This design was run with modified .lib files in place of the original ASAP7 PDK's. Gate delays, capacitances and power were changed (see the excerpt below), so these are not the results of the original ASAP7. The PDK's .lef, .gds and wire RC files are unchanged.

==> src/rtl/neuron_mac_seq.sv <==
// Serial multiply-accumulate neuron: N_INPUTS (a, w) beats through one multiplier,
// plus bias, floor-round and saturate, then identity/ReLU/sigmoid activation.

module sigmoid #(
    parameter int WIDTH = 32,
    parameter int FRAC  = 16
) (
    input  logic [WIDTH-1:0] a,
    output logic [WIDTH-1:0] y
);
    // Piecewise-linear sigmoid: evaluated on |a|, mirrored as 1 - f(|a|) for negative inputs.
    localparam logic signed [WIDTH:0] ONE   = (WIDTH+1)'(1) << FRAC;
    localparam logic signed [WIDTH:0] HALF  = (WIDTH+1)'(1) << (FRAC-1);
    localparam logic signed [WIDTH:0] K5    = (WIDTH+1)'(5) << FRAC;
    localparam logic signed [WIDTH:0] K2375 = (WIDTH+1)'(19) << (FRAC-3);
    localparam logic signed [WIDTH:0] K0844 = (WIDTH+1)'(27) << (FRAC-5);
    localparam logic signed [WIDTH:0] K0625 = (WIDTH+1)'(5) << (FRAC-3);

    logic              neg;
    logic [WIDTH:0]    ax;
    logic [WIDTH:0]    f;
    logic [WIDTH:0]    r;

    always_comb begin
        neg = a[WIDTH-1];
        ax  = neg ? ((WIDTH+1)'(0) - {a[WIDTH-1], a}) : {1'b0, a};
        if (ax >= K5)
            f = ONE;
        else if (ax >= K2375)
            f = (ax >> 5) + K0844;
        else if (ax >= ONE)
            f = (ax >> 3) + K0625;
        else
            f = (ax >> 2) + HALF;
        r = neg ? (ONE - f) : f;
        y = r[WIDTH-1:0];
    end
endmodule

module neuron_mac_seq #(
    parameter int WIDTH    = 32,
    parameter int FRAC     = 16,
    parameter int N_INPUTS = 3,
    parameter int ACT_MODE = 0
) (
    input  logic             clk,
    input  logic             rst,
    input  logic             start,
    input  logic [WIDTH-1:0] b_in,
    input  logic             in_valid,
    output logic             in_ready,
    input  logic [WIDTH-1:0] a_in,
    input  logic [WIDTH-1:0] w_in,
    output logic             out_valid,
    input  logic             out_ready,
    output logic [WIDTH-1:0] y,
    output logic             busy
);
    localparam int ACC_W = 2*WIDTH + $clog2(N_INPUTS) + 1;
    localparam int CNT_W = (N_INPUTS > 1) ? $clog2(N_INPUTS) : 1;
    localparam logic [CNT_W-1:0] LAST = CNT_W'(N_INPUTS - 1);
    localparam logic signed [ACC_W-1:0] SMAX = {{(ACC_W-WIDTH+1){1'b0}}, {(WIDTH-1){1'b1}}};
    localparam logic signed [ACC_W-1:0] SMIN = {{(ACC_W-WIDTH+1){1'b1}}, {(WIDTH-1){1'b0}}};

    typedef enum logic [2:0] {IDLE, ACC, RND, ACT, DONE} state_t;

    state_t                   state;
    logic signed [ACC_W-1:0]  acc;
    logic [CNT_W-1:0]         cnt;
    logic [WIDTH-1:0]         pre;

    logic signed [2*WIDTH-1:0] prod;
    logic signed [ACC_W-1:0]   prod_ext;
    logic signed [ACC_W-1:0]   bias_ext;
    logic signed [ACC_W-1:0]   shifted;
    logic [WIDTH-1:0]          sat;
    logic [WIDTH-1:0]          sig_y;
    logic [WIDTH-1:0]          act_y;

    always_comb begin
        prod     = $signed(a_in) * $signed(w_in);
        prod_ext = {{(ACC_W-2*WIDTH){prod[2*WIDTH-1]}}, prod};
        bias_ext = {{(ACC_W-WIDTH){b_in[WIDTH-1]}}, b_in};
        shifted  = acc >>> FRAC;
        if (shifted > SMAX)
            sat = SMAX[WIDTH-1:0];
        else if (shifted < SMIN)
            sat = SMIN[WIDTH-1:0];
        else
            sat = shifted[WIDTH-1:0];
    end

    sigmoid #(.WIDTH(WIDTH), .FRAC(FRAC)) u_sigmoid (.a(pre), .y(sig_y));

    always_comb begin
        case (ACT_MODE)
            1:       act_y = pre[WIDTH-1] ? '0 : pre;
            2:       act_y = sig_y;
            default: act_y = pre;
        endcase
    end

    always_ff @(posedge clk) begin
        if (rst) begin
            state     <= IDLE;
            acc       <= '0;
            cnt       <= '0;
            pre       <= '0;
            y         <= '0;
            out_valid <= 1'b0;
            in_ready  <= 1'b0;
            busy      <= 1'b0;
        end else begin
            case (state)
                IDLE: begin
                    if (start) begin
                        acc      <= bias_ext <<< FRAC;
                        cnt      <= '0;
                        in_ready <= 1'b1;
                        busy     <= 1'b1;
                        state    <= ACC;
                    end
                end
                ACC: begin
                    if (in_valid) begin
                        acc <= acc + prod_ext;
                        cnt <= cnt + 1'b1;
                        if (cnt == LAST) begin
                            in_ready <= 1'b0;
                            state    <= RND;
                        end
                    end
                end
                RND: begin
                    pre   <= sat;
                    state <= ACT;
                end
                ACT: begin
                    y         <= act_y;
                    out_valid <= 1'b1;
                    state     <= DONE;
                end
                DONE: begin
                    if (out_ready) begin
                        out_valid <= 1'b0;
                        busy      <= 1'b0;
                        state     <= IDLE;
                    end
                end
                default: state <= IDLE;
            endcase
        end
    end
endmodule

==> config.mk <==
export PLATFORM = asap7
export DESIGN_NAME = neuron_mac_seq
export DESIGN_NICKNAME = d
export VERILOG_FILES = /design/src/rtl/neuron_mac_seq.sv
export SDC_FILE = /design/constraint.sdc
export NUM_CORES = 2
export LEC_CHECK = 0
export ABC_AREA = 0
export BUFFER_PORTS_ARGS = -buffer_cell BUFx2_ASAP7_75t_R
export CAP_MARGIN = 25
export CORE_MARGIN = 1
export CORE_UTILIZATION = 55
export CORNER = TC
export CTS_CLUSTER_DIAMETER = 5
export DETAILED_ROUTE_END_ITERATION = 8
export GPL_TIMING_DRIVEN = 1
export PLACE_DENSITY = 0.74
export SLEW_MARGIN = 15
export SYNTH_ARGS = -nofsm -noshare
export SYNTH_HDL_FRONTEND = slang
export SYNTH_SLANG_ARGS = --single-unit
export TC_NLDM_LIB_FILES = /design/modified/asap7sc7p5t_AO_RVT_TT_nldm_211120.lib /design/modified/asap7sc7p5t_INVBUF_RVT_TT_nldm_220122.lib /design/modified/asap7sc7p5t_OA_RVT_TT_nldm_211120.lib /design/modified/asap7sc7p5t_SIMPLE_RVT_TT_nldm_211120.lib /design/modified/asap7sc7p5t_SEQ_RVT_TT_nldm_220123.lib
export TNS_END_PERCENT = 1
==> constraint.sdc <==
# times in ps, capacitances in fF
create_clock -name clk -period 1840 [get_ports clk]
set_clock_uncertainty 20 [all_clocks]
set_input_delay 276 -clock clk [delete_from_list [all_inputs] [get_ports clk]]
set_output_delay 276 -clock clk [all_outputs]
set_load 2 [all_outputs]
==> asap7_excerpts/config.mk <==
# Excerpt of asap7/config.mk
# The design's config.mk overrides what is set with ?=.
export DONT_USE_CELLS          = *x1p*_ASAP7* *xp*_ASAP7*
export DONT_USE_CELLS          += SDF* ICG*
export IO_PLACER_H             ?= M4
export IO_PLACER_V             ?= M5
export PLACE_DENSITY ?= 0.60
export MIN_ROUTING_LAYER       ?= M2
export MIN_CLK_ROUTING_LAYER   ?= M4
export MAX_ROUTING_LAYER       ?= M7
==> asap7_excerpts/tech.lef <==
# Excerpt of asap7/lef/asap7_tech_1x_201209.lef
LAYER M2
  TYPE ROUTING ;
  DIRECTION HORIZONTAL ;
  WIDTH 0.018 ;
  PITCH 0.045 0.036 ;
END M2
LAYER M3
  TYPE ROUTING ;
  DIRECTION VERTICAL ;
  PITCH 0.036 ;
  WIDTH 0.018 ;
END M3
LAYER M4
  TYPE ROUTING ;
  DIRECTION HORIZONTAL ;
  PITCH 0.048 ;
  WIDTH 0.024 ;
END M4
LAYER M5
  TYPE ROUTING ;
  DIRECTION VERTICAL ;
  PITCH 0.048 ;
  WIDTH 0.024 ;
END M5
LAYER M6
  TYPE ROUTING ;
  DIRECTION HORIZONTAL ;
  PITCH 0.064 ;
  WIDTH 0.032 ;
END M6
LAYER M7
  TYPE ROUTING ;
  DIRECTION VERTICAL ;
  PITCH 0.064 ;
  WIDTH 0.032 ;
  TYPE ROUTING ;
  DIRECTION VERTICAL ;
END M7
# Excerpt of asap7/lef/asap7sc7p5t_28_R_1x_220121a.lef
SITE asap7sc7p5t
  CLASS CORE ;
  SIZE 0.054 BY 0.270 ;
END asap7sc7p5t
==> asap7_excerpts/setRC.tcl <==
# Excerpt of asap7/setRC.tcl
# Resistance in kohm and capacitance in fF, per um of wire. Final timing uses extracted values instead.
set_layer_rc -layer M2 -resistance 4.62311E-02 -capacitance 1.84542E-01
set_layer_rc -layer M3 -resistance 3.63251E-02 -capacitance 1.53955E-01
set_layer_rc -layer M4 -resistance 2.03083E-02 -capacitance 1.89434E-01
set_layer_rc -layer M5 -resistance 1.93005E-02 -capacitance 1.71593E-01
set_layer_rc -layer M6 -resistance 1.18619E-02 -capacitance 1.76146E-01
set_layer_rc -layer M7 -resistance 1.25311E-02 -capacitance 1.47030E-01
set_wire_rc -signal -resistance 3.23151E-02 -capacitance 1.73323E-01
set_wire_rc -clock -resistance 5.13971E-02 -capacitance 1.44549E-01
==> asap7_excerpts/modified/cells.lib <==
/* Modified .lib (not the original ASAP7 values) */
/* Excerpt of the modified library that the flow read. It holds, for a selection of cell families,
   the type with the most total area after synthesis. Some cells of the worst setup path after
   synthesis are included. Delay tables are given for some arcs of that path, cut to the rows and
   columns near its slews and loads. Of an arc's conditions, only those that set its delay on the
   path are kept. The other tables are samples, cut to their first index points. All files have the
   units and conditions of the first. Other cells, attributes and tables are omitted. */
/* /design/modified/asap7sc7p5t_AO_RVT_TT_nldm_211120.lib (modified) */
library (asap7sc7p5t_AO_RVT_TT_nldm_211120) {
  delay_model : table_lookup;
  capacitive_load_unit (1,ff);
  leakage_power_unit : "1pW";
  time_unit : "1ps";
  voltage_unit : "1V";
  nom_voltage : 0.7;
  lu_table_template (delay_template_7x7_x1) {
    variable_1 : input_net_transition;
    variable_2 : total_output_net_capacitance;
  }
  cell (AO21x1_ASAP7_75t_R) {
    area : 0.08748;
    leakage_power () {
      value : 58.2398;
    }
    pin (Y) {
      direction : output;
      function : "(A1 * A2) + (B)";
      timing () {
        related_pin : "A2";
        timing_sense : positive_unate;
        timing_type : combinational;
        cell_fall (delay_template_7x7_x1) {
          index_1 ("5, 10, 20");
          index_2 ("0.72, 1.44");
          values ( \
            "17.7653, 20.6009", \
            "19.1016, 21.9405", \
            "21.9383, 24.7694" \
          );
        }
      }
    }
    pin (A1) {
      direction : input;
      capacitance : 0.511543;
      rise_capacitance : 0.511543;
      fall_capacitance : 0.503681;
    }
    pin (A2) {
      direction : input;
      capacitance : 0.524418;
      rise_capacitance : 0.524418;
      fall_capacitance : 0.524041;
    }
    pin (B) {
      direction : input;
      capacitance : 0.525078;
      rise_capacitance : 0.519349;
      fall_capacitance : 0.525078;
    }
  }
}
/* /design/modified/asap7sc7p5t_INVBUF_RVT_TT_nldm_220122.lib (modified) */
library (asap7sc7p5t_INVBUF_RVT_TT_nldm_211120) {
  lu_table_template (delay_template_7x7_x1) {
    variable_1 : input_net_transition;
    variable_2 : total_output_net_capacitance;
  }
  power_lut_template (power_template_7x7_x1) {
    variable_1 : input_transition_time;
    variable_2 : total_output_net_capacitance;
  }
  cell (BUFx2_ASAP7_75t_R) {
    area : 0.0729;
    leakage_power () {
      value : 68.213;
    }
    pin (Y) {
      direction : output;
      function : "A";
      timing () {
        related_pin : "A";
        timing_sense : positive_unate;
        timing_type : combinational;
        cell_rise (delay_template_7x7_x1) {
          index_1 ("5, 10, 20, 40");
          index_2 ("1.44, 2.88, 5.76, 11.52");
          values ( \
            "10.1121, 12.0919, 15.6595, 22.4896", \
            "11.1735, 13.1117, 16.7447, 23.5342", \
            "13.1025, 15.0538, 18.6057, 25.3935", \
            "16.3012, 18.3136, 21.9025, 28.7194" \
          );
        }
      }
    }
    pin (A) {
      direction : input;
      capacitance : 0.512908;
      rise_capacitance : 0.512908;
      fall_capacitance : 0.512861;
    }
  }
  cell (INVx1_ASAP7_75t_R) {
    area : 0.04374;
    leakage_power () {
      value : 32.23;
    }
    pin (Y) {
      direction : output;
      function : "!A";
      timing () {
        related_pin : "A";
        timing_sense : negative_unate;
        timing_type : combinational;
        cell_fall (delay_template_7x7_x1) {
          index_1 ("40, 80, 160");
          index_2 ("1.44, 2.88, 5.76");
          values ( \
            "17.8226, 24.5832, 35.049", \
            "23.7179, 33.1966, 47.1425", \
            "31.2389, 44.3655, 63.7283" \
          );
        }
      }
      internal_power () {
        related_pin : "A";
        rise_power (power_template_7x7_x1) {
          index_1 ("5, 10");
          index_2 ("0.72, 1.44, 2.88");
          values ( \
            "0.11185, 0.114776, 0.116754", \
            "0.106938, 0.109699, 0.110544" \
          );
        }
      }
    }
    pin (A) {
      direction : input;
      capacitance : 0.595131;
      rise_capacitance : 0.595131;
      fall_capacitance : 0.594861;
    }
  }
}
/* /design/modified/asap7sc7p5t_OA_RVT_TT_nldm_211120.lib (modified) */
library (asap7sc7p5t_OA_RVT_TT_nldm_211120) {
  lu_table_template (delay_template_7x7_x1) {
    variable_1 : input_net_transition;
    variable_2 : total_output_net_capacitance;
  }
  cell (OA211x2_ASAP7_75t_R) {
    area : 0.11664;
    pin (Y) {
      direction : output;
      function : "(A1 * B * C) + (A2 * B * C)";
      timing () {
        related_pin : "A2";
        timing_sense : positive_unate;
        timing_type : combinational;
        cell_fall (delay_template_7x7_x1) {
          index_1 ("5, 10, 20");
          index_2 ("2.88, 5.76, 11.52");
          values ( \
            "23.8039, 28.0637, 35.2216", \
            "24.6866, 28.9378, 36.1432", \
            "26.631, 30.8876, 38.0959" \
          );
        }
      }
    }
    pin (A1) {
      direction : input;
      capacitance : 0.429521;
      rise_capacitance : 0.425148;
      fall_capacitance : 0.429521;
    }
    pin (A2) {
      direction : input;
      capacitance : 0.454879;
      rise_capacitance : 0.454653;
      fall_capacitance : 0.454879;
    }
    pin (B) {
      direction : input;
      capacitance : 0.346555;
      rise_capacitance : 0.346555;
      fall_capacitance : 0.341043;
    }
    pin (C) {
      direction : input;
      capacitance : 0.35592;
      rise_capacitance : 0.35592;
      fall_capacitance : 0.348353;
    }
  }
  cell (OA21x2_ASAP7_75t_R) {
    area : 0.10206;
    leakage_power () {
      value : 87.1328;
    }
    pin (Y) {
      direction : output;
      function : "(A1 * B) + (A2 * B)";
    }
    pin (A1) {
      direction : input;
      capacitance : 0.488122;
      rise_capacitance : 0.481488;
      fall_capacitance : 0.488122;
    }
    pin (A2) {
      direction : input;
      capacitance : 0.514704;
      rise_capacitance : 0.513853;
      fall_capacitance : 0.514704;
    }
    pin (B) {
      direction : input;
      capacitance : 0.503936;
      rise_capacitance : 0.503936;
      fall_capacitance : 0.497298;
    }
  }
}
/* /design/modified/asap7sc7p5t_SIMPLE_RVT_TT_nldm_211120.lib (modified) */
library (asap7sc7p5t_SIMPLE_RVT_TT_nldm_211120) {
  lu_table_template (delay_template_7x7_x1) {
    variable_1 : input_net_transition;
    variable_2 : total_output_net_capacitance;
  }
  power_lut_template (power_template_7x7_x1) {
    variable_1 : input_transition_time;
    variable_2 : total_output_net_capacitance;
  }
  cell (AND2x2_ASAP7_75t_R) {
    area : 0.08748;
    leakage_power () {
      value : 128.816;
    }
    pin (Y) {
      direction : output;
      function : "(A * B)";
      timing () {
        related_pin : "A";
        timing_sense : positive_unate;
        timing_type : combinational;
        cell_fall (delay_template_7x7_x1) {
          index_1 ("10, 20");
          index_2 ("1.44, 2.88");
          values ( \
            "17.5973, 20.2125", \
            "20.5899, 23.1105" \
          );
        }
      }
      internal_power () {
        related_pin : "B";
        rise_power (power_template_7x7_x1) {
          index_1 ("5, 10");
          index_2 ("1.44, 2.88, 5.76");
          values ( \
            "0.148832, 0.15557, 0.16247", \
            "0.145958, 0.152622, 0.159679" \
          );
        }
      }
    }
    pin (A) {
      direction : input;
      capacitance : 0.391494;
      rise_capacitance : 0.391494;
      fall_capacitance : 0.380783;
    }
    pin (B) {
      direction : input;
      capacitance : 0.426321;
      rise_capacitance : 0.42608;
      fall_capacitance : 0.426321;
    }
  }
  cell (FAx1_ASAP7_75t_R) {
    area : 0.20412;
    leakage_power () {
      value : 108.216;
    }
    pin (CON) {
      direction : output;
      function : "(!A * !B) + (!A * !CI) + (!B * !CI)";
      timing () {
        related_pin : "CI";
        timing_sense : negative_unate;
        timing_type : combinational;
        when : "(!A * B)";
        cell_rise (delay_template_7x7_x1) {
          index_1 ("5, 10, 20");
          index_2 ("0.72, 1.44, 2.88");
          values ( \
            "13.5263, 17.7819, 26.1193", \
            "14.6528, 18.8906, 27.2349", \
            "16.8559, 21.1574, 29.4903" \
          );
        }
      }
      internal_power () {
        related_pin : "CI";
        when : "(!A * B)";
        rise_power (power_template_7x7_x1) {
          index_1 ("5, 10");
          index_2 ("0.72, 1.44");
          values ( \
            "0.174847, 0.175526", \
            "0.17361, 0.174208" \
          );
        }
      }
    }
    pin (SN) {
      direction : output;
      function : "(A * B * !CI) + (A * !B * CI) + (!A * B * CI) + (!A * !B * !CI)";
    }
    pin (A) {
      direction : input;
      capacitance : 2.11927;
      rise_capacitance : 2.11502;
      fall_capacitance : 2.11927;
    }
    pin (B) {
      direction : input;
      capacitance : 2.31618;
      rise_capacitance : 2.3152;
      fall_capacitance : 2.31618;
    }
    pin (CI) {
      direction : input;
      capacitance : 1.73357;
      rise_capacitance : 1.73107;
      fall_capacitance : 1.73357;
    }
  }
  cell (NAND2x1_ASAP7_75t_R) {
    area : 0.08748;
    leakage_power () {
      value : 49.2672;
    }
    pin (Y) {
      direction : output;
      function : "(!A) + (!B)";
      timing () {
        related_pin : "B";
        timing_sense : negative_unate;
        timing_type : combinational;
        cell_fall (delay_template_7x7_x1) {
          index_1 ("5, 10, 20");
          index_2 ("1.44, 2.88, 5.76");
          values ( \
            "7.534, 11.1544, 18.3271", \
            "8.93881, 12.5406, 19.7485", \
            "11.4047, 15.4388, 22.6075" \
          );
        }
      }
    }
    pin (A) {
      direction : input;
      capacitance : 0.970379;
      rise_capacitance : 0.970379;
      fall_capacitance : 0.934892;
    }
    pin (B) {
      direction : input;
      capacitance : 0.970524;
      rise_capacitance : 0.969066;
      fall_capacitance : 0.970524;
    }
  }
  cell (NOR2x1_ASAP7_75t_R) {
    area : 0.08748;
    leakage_power () {
      value : 41.852;
    }
    pin (Y) {
      direction : output;
      function : "(!A * !B)";
      timing () {
        related_pin : "A";
        timing_sense : negative_unate;
        timing_type : combinational;
        cell_fall (delay_template_7x7_x1) {
          index_1 ("10, 20");
          index_2 ("0.72, 1.44, 2.88");
          values ( \
            "8.59311, 10.6184, 14.5263", \
            "11.202, 13.47, 17.4637" \
          );
        }
      }
    }
    pin (A) {
      direction : input;
      capacitance : 0.781061;
      rise_capacitance : 0.75172;
      fall_capacitance : 0.781061;
    }
    pin (B) {
      direction : input;
      capacitance : 0.7934;
      rise_capacitance : 0.7934;
      fall_capacitance : 0.791474;
    }
  }
  cell (OR2x2_ASAP7_75t_R) {
    area : 0.08748;
    leakage_power () {
      value : 141.175;
    }
    pin (Y) {
      direction : output;
      function : "(A) + (B)";
    }
    pin (A) {
      direction : input;
      capacitance : 0.445911;
      rise_capacitance : 0.436003;
      fall_capacitance : 0.445911;
    }
    pin (B) {
      direction : input;
      capacitance : 0.458272;
      rise_capacitance : 0.458272;
      fall_capacitance : 0.457212;
    }
  }
  cell (OR3x1_ASAP7_75t_R) {
    area : 0.08748;
    pin (Y) {
      direction : output;
      function : "(A) + (B) + (C)";
      timing () {
        related_pin : "C";
        timing_sense : positive_unate;
        timing_type : combinational;
        cell_fall (delay_template_7x7_x1) {
          index_1 ("5, 10");
          index_2 ("1.44, 2.88, 5.76");
          values ( \
            "17.66, 20.9873, 26.7512", \
            "18.2956, 21.6278, 27.3748" \
          );
        }
      }
    }
    pin (A) {
      direction : input;
      capacitance : 0.520528;
      rise_capacitance : 0.520528;
      fall_capacitance : 0.518683;
    }
    pin (B) {
      direction : input;
      capacitance : 0.486695;
      rise_capacitance : 0.476734;
      fall_capacitance : 0.486695;
    }
    pin (C) {
      direction : input;
      capacitance : 0.486946;
      rise_capacitance : 0.476056;
      fall_capacitance : 0.486946;
    }
  }
  cell (XNOR2x2_ASAP7_75t_R) {
    area : 0.16038;
    leakage_power () {
      value : 160.845;
    }
    pin (Y) {
      direction : output;
      function : "(A * B) + (!A * !B)";
    }
    pin (A) {
      direction : input;
      capacitance : 0.748944;
      rise_capacitance : 0.745663;
      fall_capacitance : 0.748944;
    }
    pin (B) {
      direction : input;
      capacitance : 0.724068;
      rise_capacitance : 0.724068;
      fall_capacitance : 0.643543;
    }
  }
  cell (XOR2x2_ASAP7_75t_R) {
    area : 0.16038;
    pin (Y) {
      direction : output;
      function : "(A * !B) + (!A * B)";
      timing () {
        related_pin : "B";
        timing_sense : negative_unate;
        timing_type : combinational;
        when : "A";
        cell_rise (delay_template_7x7_x1) {
          index_1 ("5, 10");
          index_2 ("1.44, 2.88, 5.76");
          values ( \
            "27.329, 30.5128, 35.9856", \
            "28.7909, 31.975, 37.4265" \
          );
        }
      }
    }
    pin (A) {
      direction : input;
      capacitance : 0.709044;
      rise_capacitance : 0.646143;
      fall_capacitance : 0.709044;
    }
    pin (B) {
      direction : input;
      capacitance : 0.748464;
      rise_capacitance : 0.748464;
      fall_capacitance : 0.742539;
    }
  }
}
/* /design/modified/asap7sc7p5t_SEQ_RVT_TT_nldm_220123.lib (modified) */
library (asap7sc7p5t_SEQ_RVT_TT_nldm_220123) {
  lu_table_template (delay_template_7x7) {
    variable_1 : input_net_transition;
    variable_2 : total_output_net_capacitance;
  }
  cell (DFFHQNx1_ASAP7_75t_R) {
    area : 0.2916;
    leakage_power () {
      value : 128.653;
    }
    pin (QN) {
      direction : output;
      function : "IQN";
      timing () {
        related_pin : "CLK";
        timing_sense : non_unate;
        timing_type : rising_edge;
        cell_rise (delay_template_7x7) {
          index_1 ("5, 10");
          index_2 ("0.72, 1.44, 2.88");
          values ( \
            "26.7248, 29.5023, 34.0261", \
            "27.7084, 30.4891, 35.0138" \
          );
        }
      }
    }
    pin (CLK) {
      direction : input;
      capacitance : 0.365547;
      rise_capacitance : 0.36534;
      fall_capacitance : 0.365547;
    }
    pin (D) {
      direction : input;
      capacitance : 0.430293;
      rise_capacitance : 0.430293;
      fall_capacitance : 0.427894;
    }
    ff (IQN,IQNN) {
      clocked_on : "CLK";
      next_state : "!D";
    }
  }
}
(results with the modified .lib)
Cells and area after synthesis, for the excerpt's cell types
cells by type
  cell                           number  total area (um^2)
  FAx1                           1103    225.144
  AND2x2                         1031    90.192
  INVx1                          1925    84.200
  DFFHQNx1                       139     40.532
  XNOR2x2                        234     37.529
  XOR2x2                         198     31.755
  BUFx2                          370     26.973
  NAND2x1                        195     17.059
  OA21x2                         134     13.676
  NOR2x1                         144     12.597
  AO21x1                         128     11.197
  OA211x2                        57      6.648
  OR2x2                          71      6.211
  OR3x1                          36      3.149
  types not in the excerpt (28)  415     50.257
  all cells                      6180    657.121

Slew, load and delay along the worst setup path after synthesis
OpenSTA, ideal clock, no wires.

launch
  kind = input port to flip-flop
  input arrival = 276.0 ps

arcs
  cell            timing arc  edges       input transition (ps)  output load (fF)  cell delay (ps)
  BUFx2           A->Y        rise->rise  0.0                    7.77              17.0
  BUFx2           A->Y        rise->rise  22.2                   4.94              17.9
  BUFx2           A->Y        rise->rise  15.1                   4.97              16.7
  BUFx2           A->Y        rise->rise  15.1                   4.73              16.4
  BUFx2           A->Y        rise->rise  14.5                   4.17              15.6
  BUFx2           A->Y        rise->rise  13.1                   5.32              16.8
  NAND2x1         B->Y        rise->fall  16.0                   1.73              11.2
  FAx1            CI->CON     fall->rise  13.8                   2.14              23.8
  INVx1           A->Y        rise->fall  41.5                   3.43              26.9
  MAJx2           C->Y        fall->fall  31.4                   0.45              23.5
  OA211x2         A2->Y       fall->fall  6.5                    2.92              24.1
  XNOR2x2         B->Y        fall->rise  13.8                   1.54              26.1
  (+15 left out)  -           -           -                      -                 -
  XOR2x2          B->Y        fall->fall  41.6                   2.10              31.2
  AND2x2          A->Y        fall->fall  12.2                   1.96              19.2
  NAND2x1         A->Y        fall->rise  9.5                    0.95              11.2
  OR3x1           C->Y        rise->rise  13.4                   0.90              10.0
  OA22x2          B1->Y       rise->rise  6.5                    0.44              13.5
  OA31x2          B1->Y       rise->rise  5.4                    0.90              17.8
  AO21x1          A1->Y       rise->rise  7.6                    1.18              18.3
  NOR2x1          A->Y        rise->fall  13.9                   0.49              8.9
  OR3x1           C->Y        fall->fall  8.4                    1.77              18.9
  AO21x1          A2->Y       fall->fall  10.6                   0.74              19.4
  XOR2x2          B->Y        fall->rise  9.4                    0.37              26.3
  AO22x1          B1->Y       rise->rise  6.9                    0.43              18.3

end of the path
  arrival = 1071.1 ps
  data required time = 1809.0 ps
  slack = 737.9 ps

(results with the modified .lib)
==> flow_summary.toml <==
[clock_network]
cts_resized = 0
cts_root_buffer = "BUFx8"
hold_buffers = 0
cts_tree = "built"
cts_setup_buffers = 0
htree_levels = 4
clkSinkCount = 139
cts_max_path_buffers = 2
clock_latency_ps = 46
clkSlewWorstSetupHoldPaths_ps = 7
cts_made_buffers = 17

[yosys]
seq_area_frac_synth_pct = 6.17
synthArstFlopShare_pct = 0
synth_area_per_cell_sq_um = 0.106
synth_cells = 6180
synthFlopType = "DFFHQNx1"
syn_nets = 7384
synth_cell_types = 42
yosys.area.top_type = "FAx1"
netlist_area_sq_um = 657
synthTopCellsByArea = "FAx1, AND2x2, INVx1"
synth_seq_cells = 139
synth_warnings = 1
synth_top_area_share_pct = 34.3

[die]
die_h_um = 36.6
coreArea_sq_um = 1180
io_pins = 136
dieWidth_um = 36.6
rows = 127
initial_core_util_pct = 55.5
die_area_sq_um = 1340

[sta]
clock.fmax_mhz = 817
slew_headroom_pct = 25.2
drv_slew = 0
rsz0062_at_grt = "false"
fin_crit_ps = 1224
hold_violations = 0
worstMarginPinSlew_ps = 239
fin_crit_sh_pct = 66.5
finalWorstSetupSlack_ps = 616
setup_viol = 0
finalSetupTns_ps = 0

[min_path]
worstHoldEndpoint = "cnt[1]"
hp-class = "flip-flop to flip-flop"
min_from = "cnt[1]"
hold_depth = 2

[route]
vias_per_cell = 6.93
wl_per_cell_um = 2.16
routed_wl_um = 13600
drc = 0
wl_m4_um = 1390
m3WireLength_um = 7910
num_vias = 43674
drt_iter0_drc = 928
ant_nets = 0
drt-m2-wl_um = 3890
dr.pass1.iters = 4

[global_routing]
grt_overflow = 0
m4_usage_pct = 1.89
top_usage_layer = "M3"
grt_usage_pct = 12.8
grt.m3_usage_pct = 30.4
grtUsagem2_pct = 26.7
grt_pass1_vias = 44653
grt_pass1_wl_um = 22500
grt_max_degree = 98

[setup_path]
cp-start-kind = "input pin"
worstSetupEndpointType = "flip-flop"
cp.arrival_ps = 1240
r2r_slack_ps = 1042
worstRegToRegCells = 26
crit_fanout = 64
critPathKind = "input pin to flip-flop"
cp_data_required_time_ps = 1856
r2r-start = "acc[18]"
timing.rr.end = "acc[58]"

[outcome]
status = "finished clean"

[placement]
hpwlAfterDp_um = 11400
globalplace.congestion = 0.619
pre_cts_slack_ps = 628
placed_area_sq_um = 650
place.port_buffers = 135

[cells_and_area]
final_util_pct = 55.5
antenna_cells = 0
nets = 7177
syn2layout_area_growth_pct = -0.0577
stdcell_area_sq_um = 657
drive_gt1_share_pct = 33.9

[job]
maxCapViolCount = 0
[layout make-up]
class                   count  area [sq um]
fillers                  6293           526
clock inverters            14          1.20
flip-flops and latches    139          40.5
well taps                 318          9.27
multi-input cells        3740           505
repair buffers            150          11.4
inverters                1925          84.2
clock buffers              18          5.48
[through the flow]
stage          hold slack, ps  cells
2_1_floorplan            19.1   6180
3_3_place_gp             20.5   6271
3_5_place_dp             20.4   6271
4_1_cts                  20.9   6303
5_1_grt                  22.2   6304
6_report                 21.1   6304
[critical path, stage by stage]
cell and delay, ps:
BUFx2 9, BUFx3 20, NAND2x1 50, FAx1 29
INVx1 29, MAJx2 21, OA211x2 46, XNOR2x2 79
XNOR2x2 48, FAx1 41, INVx1 14, AO21x1 26
FAx1 34, INVx1 18, FAx1 34, INVx1 21
FAx1 32, INVx1 18, FAx1 91, XOR2x2 49
AND2x2 20, AND3x1 31, AND3x1 26, AND3x1 30
AND3x1 26, AOI21x1 11, AO31x2 19, AO32x1 25
[Yosys cell counts, types with 2 or more instances]
library cell  count
XNOR2x1           6
AO22x1           13
MAJx2           102
AO32x1           26
OA222x2           3
AO221x1          30
BUFx2           370
AND2x2         1031
OAI22x1          12
OAI21x1          58
OA211x2          57
NAND2x1         195
AOI21x1          22
OR3x1            36
DFFHQNx1        139
NOR2x1          144
OA21x2          134
AND4x1           11
BUFx3             2
OR4x1             9
NAND3x1           2
OA22x2            2
AND5x1            3
XOR2x1            3
BUFx6f            4
OA31x2            3
XNOR2x2         234
OR2x2            71
XOR2x2          198
INVx1          1925
AND2x4            3
AND3x1           88
OR5x1             5
AO211x2           2
AO21x1          128
FAx1           1103
[cell usage in the layout, fill, tap and decap left out, types with 4 or more instances in the layout]
cell type	n
AND2x2	1031
AND3x1	88
AND4x1	11
AO21x1	128
AO221x1	30
AO22x1	13
AO32x1	26
AOI21x1	22
BUFx16f	17
BUFx2	135
BUFx3	14
DFFHQNx1	139
FAx1	1103
INVx1	1924
INVx3	4
INVx5	4
MAJx2	102
NAND2x1	195
NOR2x1	144
OA211x2	57
OA21x2	134
OAI21x1	58
OAI22x1	12
OR2x2	71
OR3x1	36
OR4x1	9
OR5x1	5
XNOR2x1	6
XNOR2x2	234
XOR2x2	198
[flip-flops by register name, summed over array words and instances (netlist names)]
signal / count
in_ready: 1
busy: 1
out_valid: 1
y: 32
state: 3
acc: 67
act_y: 32
cnt: 2
[layer usage]
metal  part of all wire [%]  vias up
M7                    0.015        -
M6                        0        2
M5                      3.2        4
M4                       10      321
M3                       58     2869
M2                       29    25848
M1                        -    14630
[cell families (layout without fill, tap and decap cells)]
family	count (synthesis)	count (layout)	synth area share (%)
buffers and inverters	2301	2107	17.0
AO/OA/AOI/OAI	495	495	8.29
flip-flops	139	139	6.17
adder cells (fa/ha/maj)	1205	1205	36.3
AND/OR/NAND/NOR	1599	1599	21.4
XOR/XNOR	441	441	10.8
[worst max-delay path by stage]
stage               depth (start not counted)      from      end
floorplan                                  37  a_in[31]  acc[59]
CTS                                        28  a_in[31]  acc[66]
global placement                           27  a_in[31]  acc[66]
global route                               27  a_in[31]  acc[66]
detailed placement                         28  a_in[31]  acc[66]
finish                                     28  a_in[31]  acc[66]
Power is not shown: default switching activity piles up to over one toggle a cycle in this logic, so the estimate is an artifact.
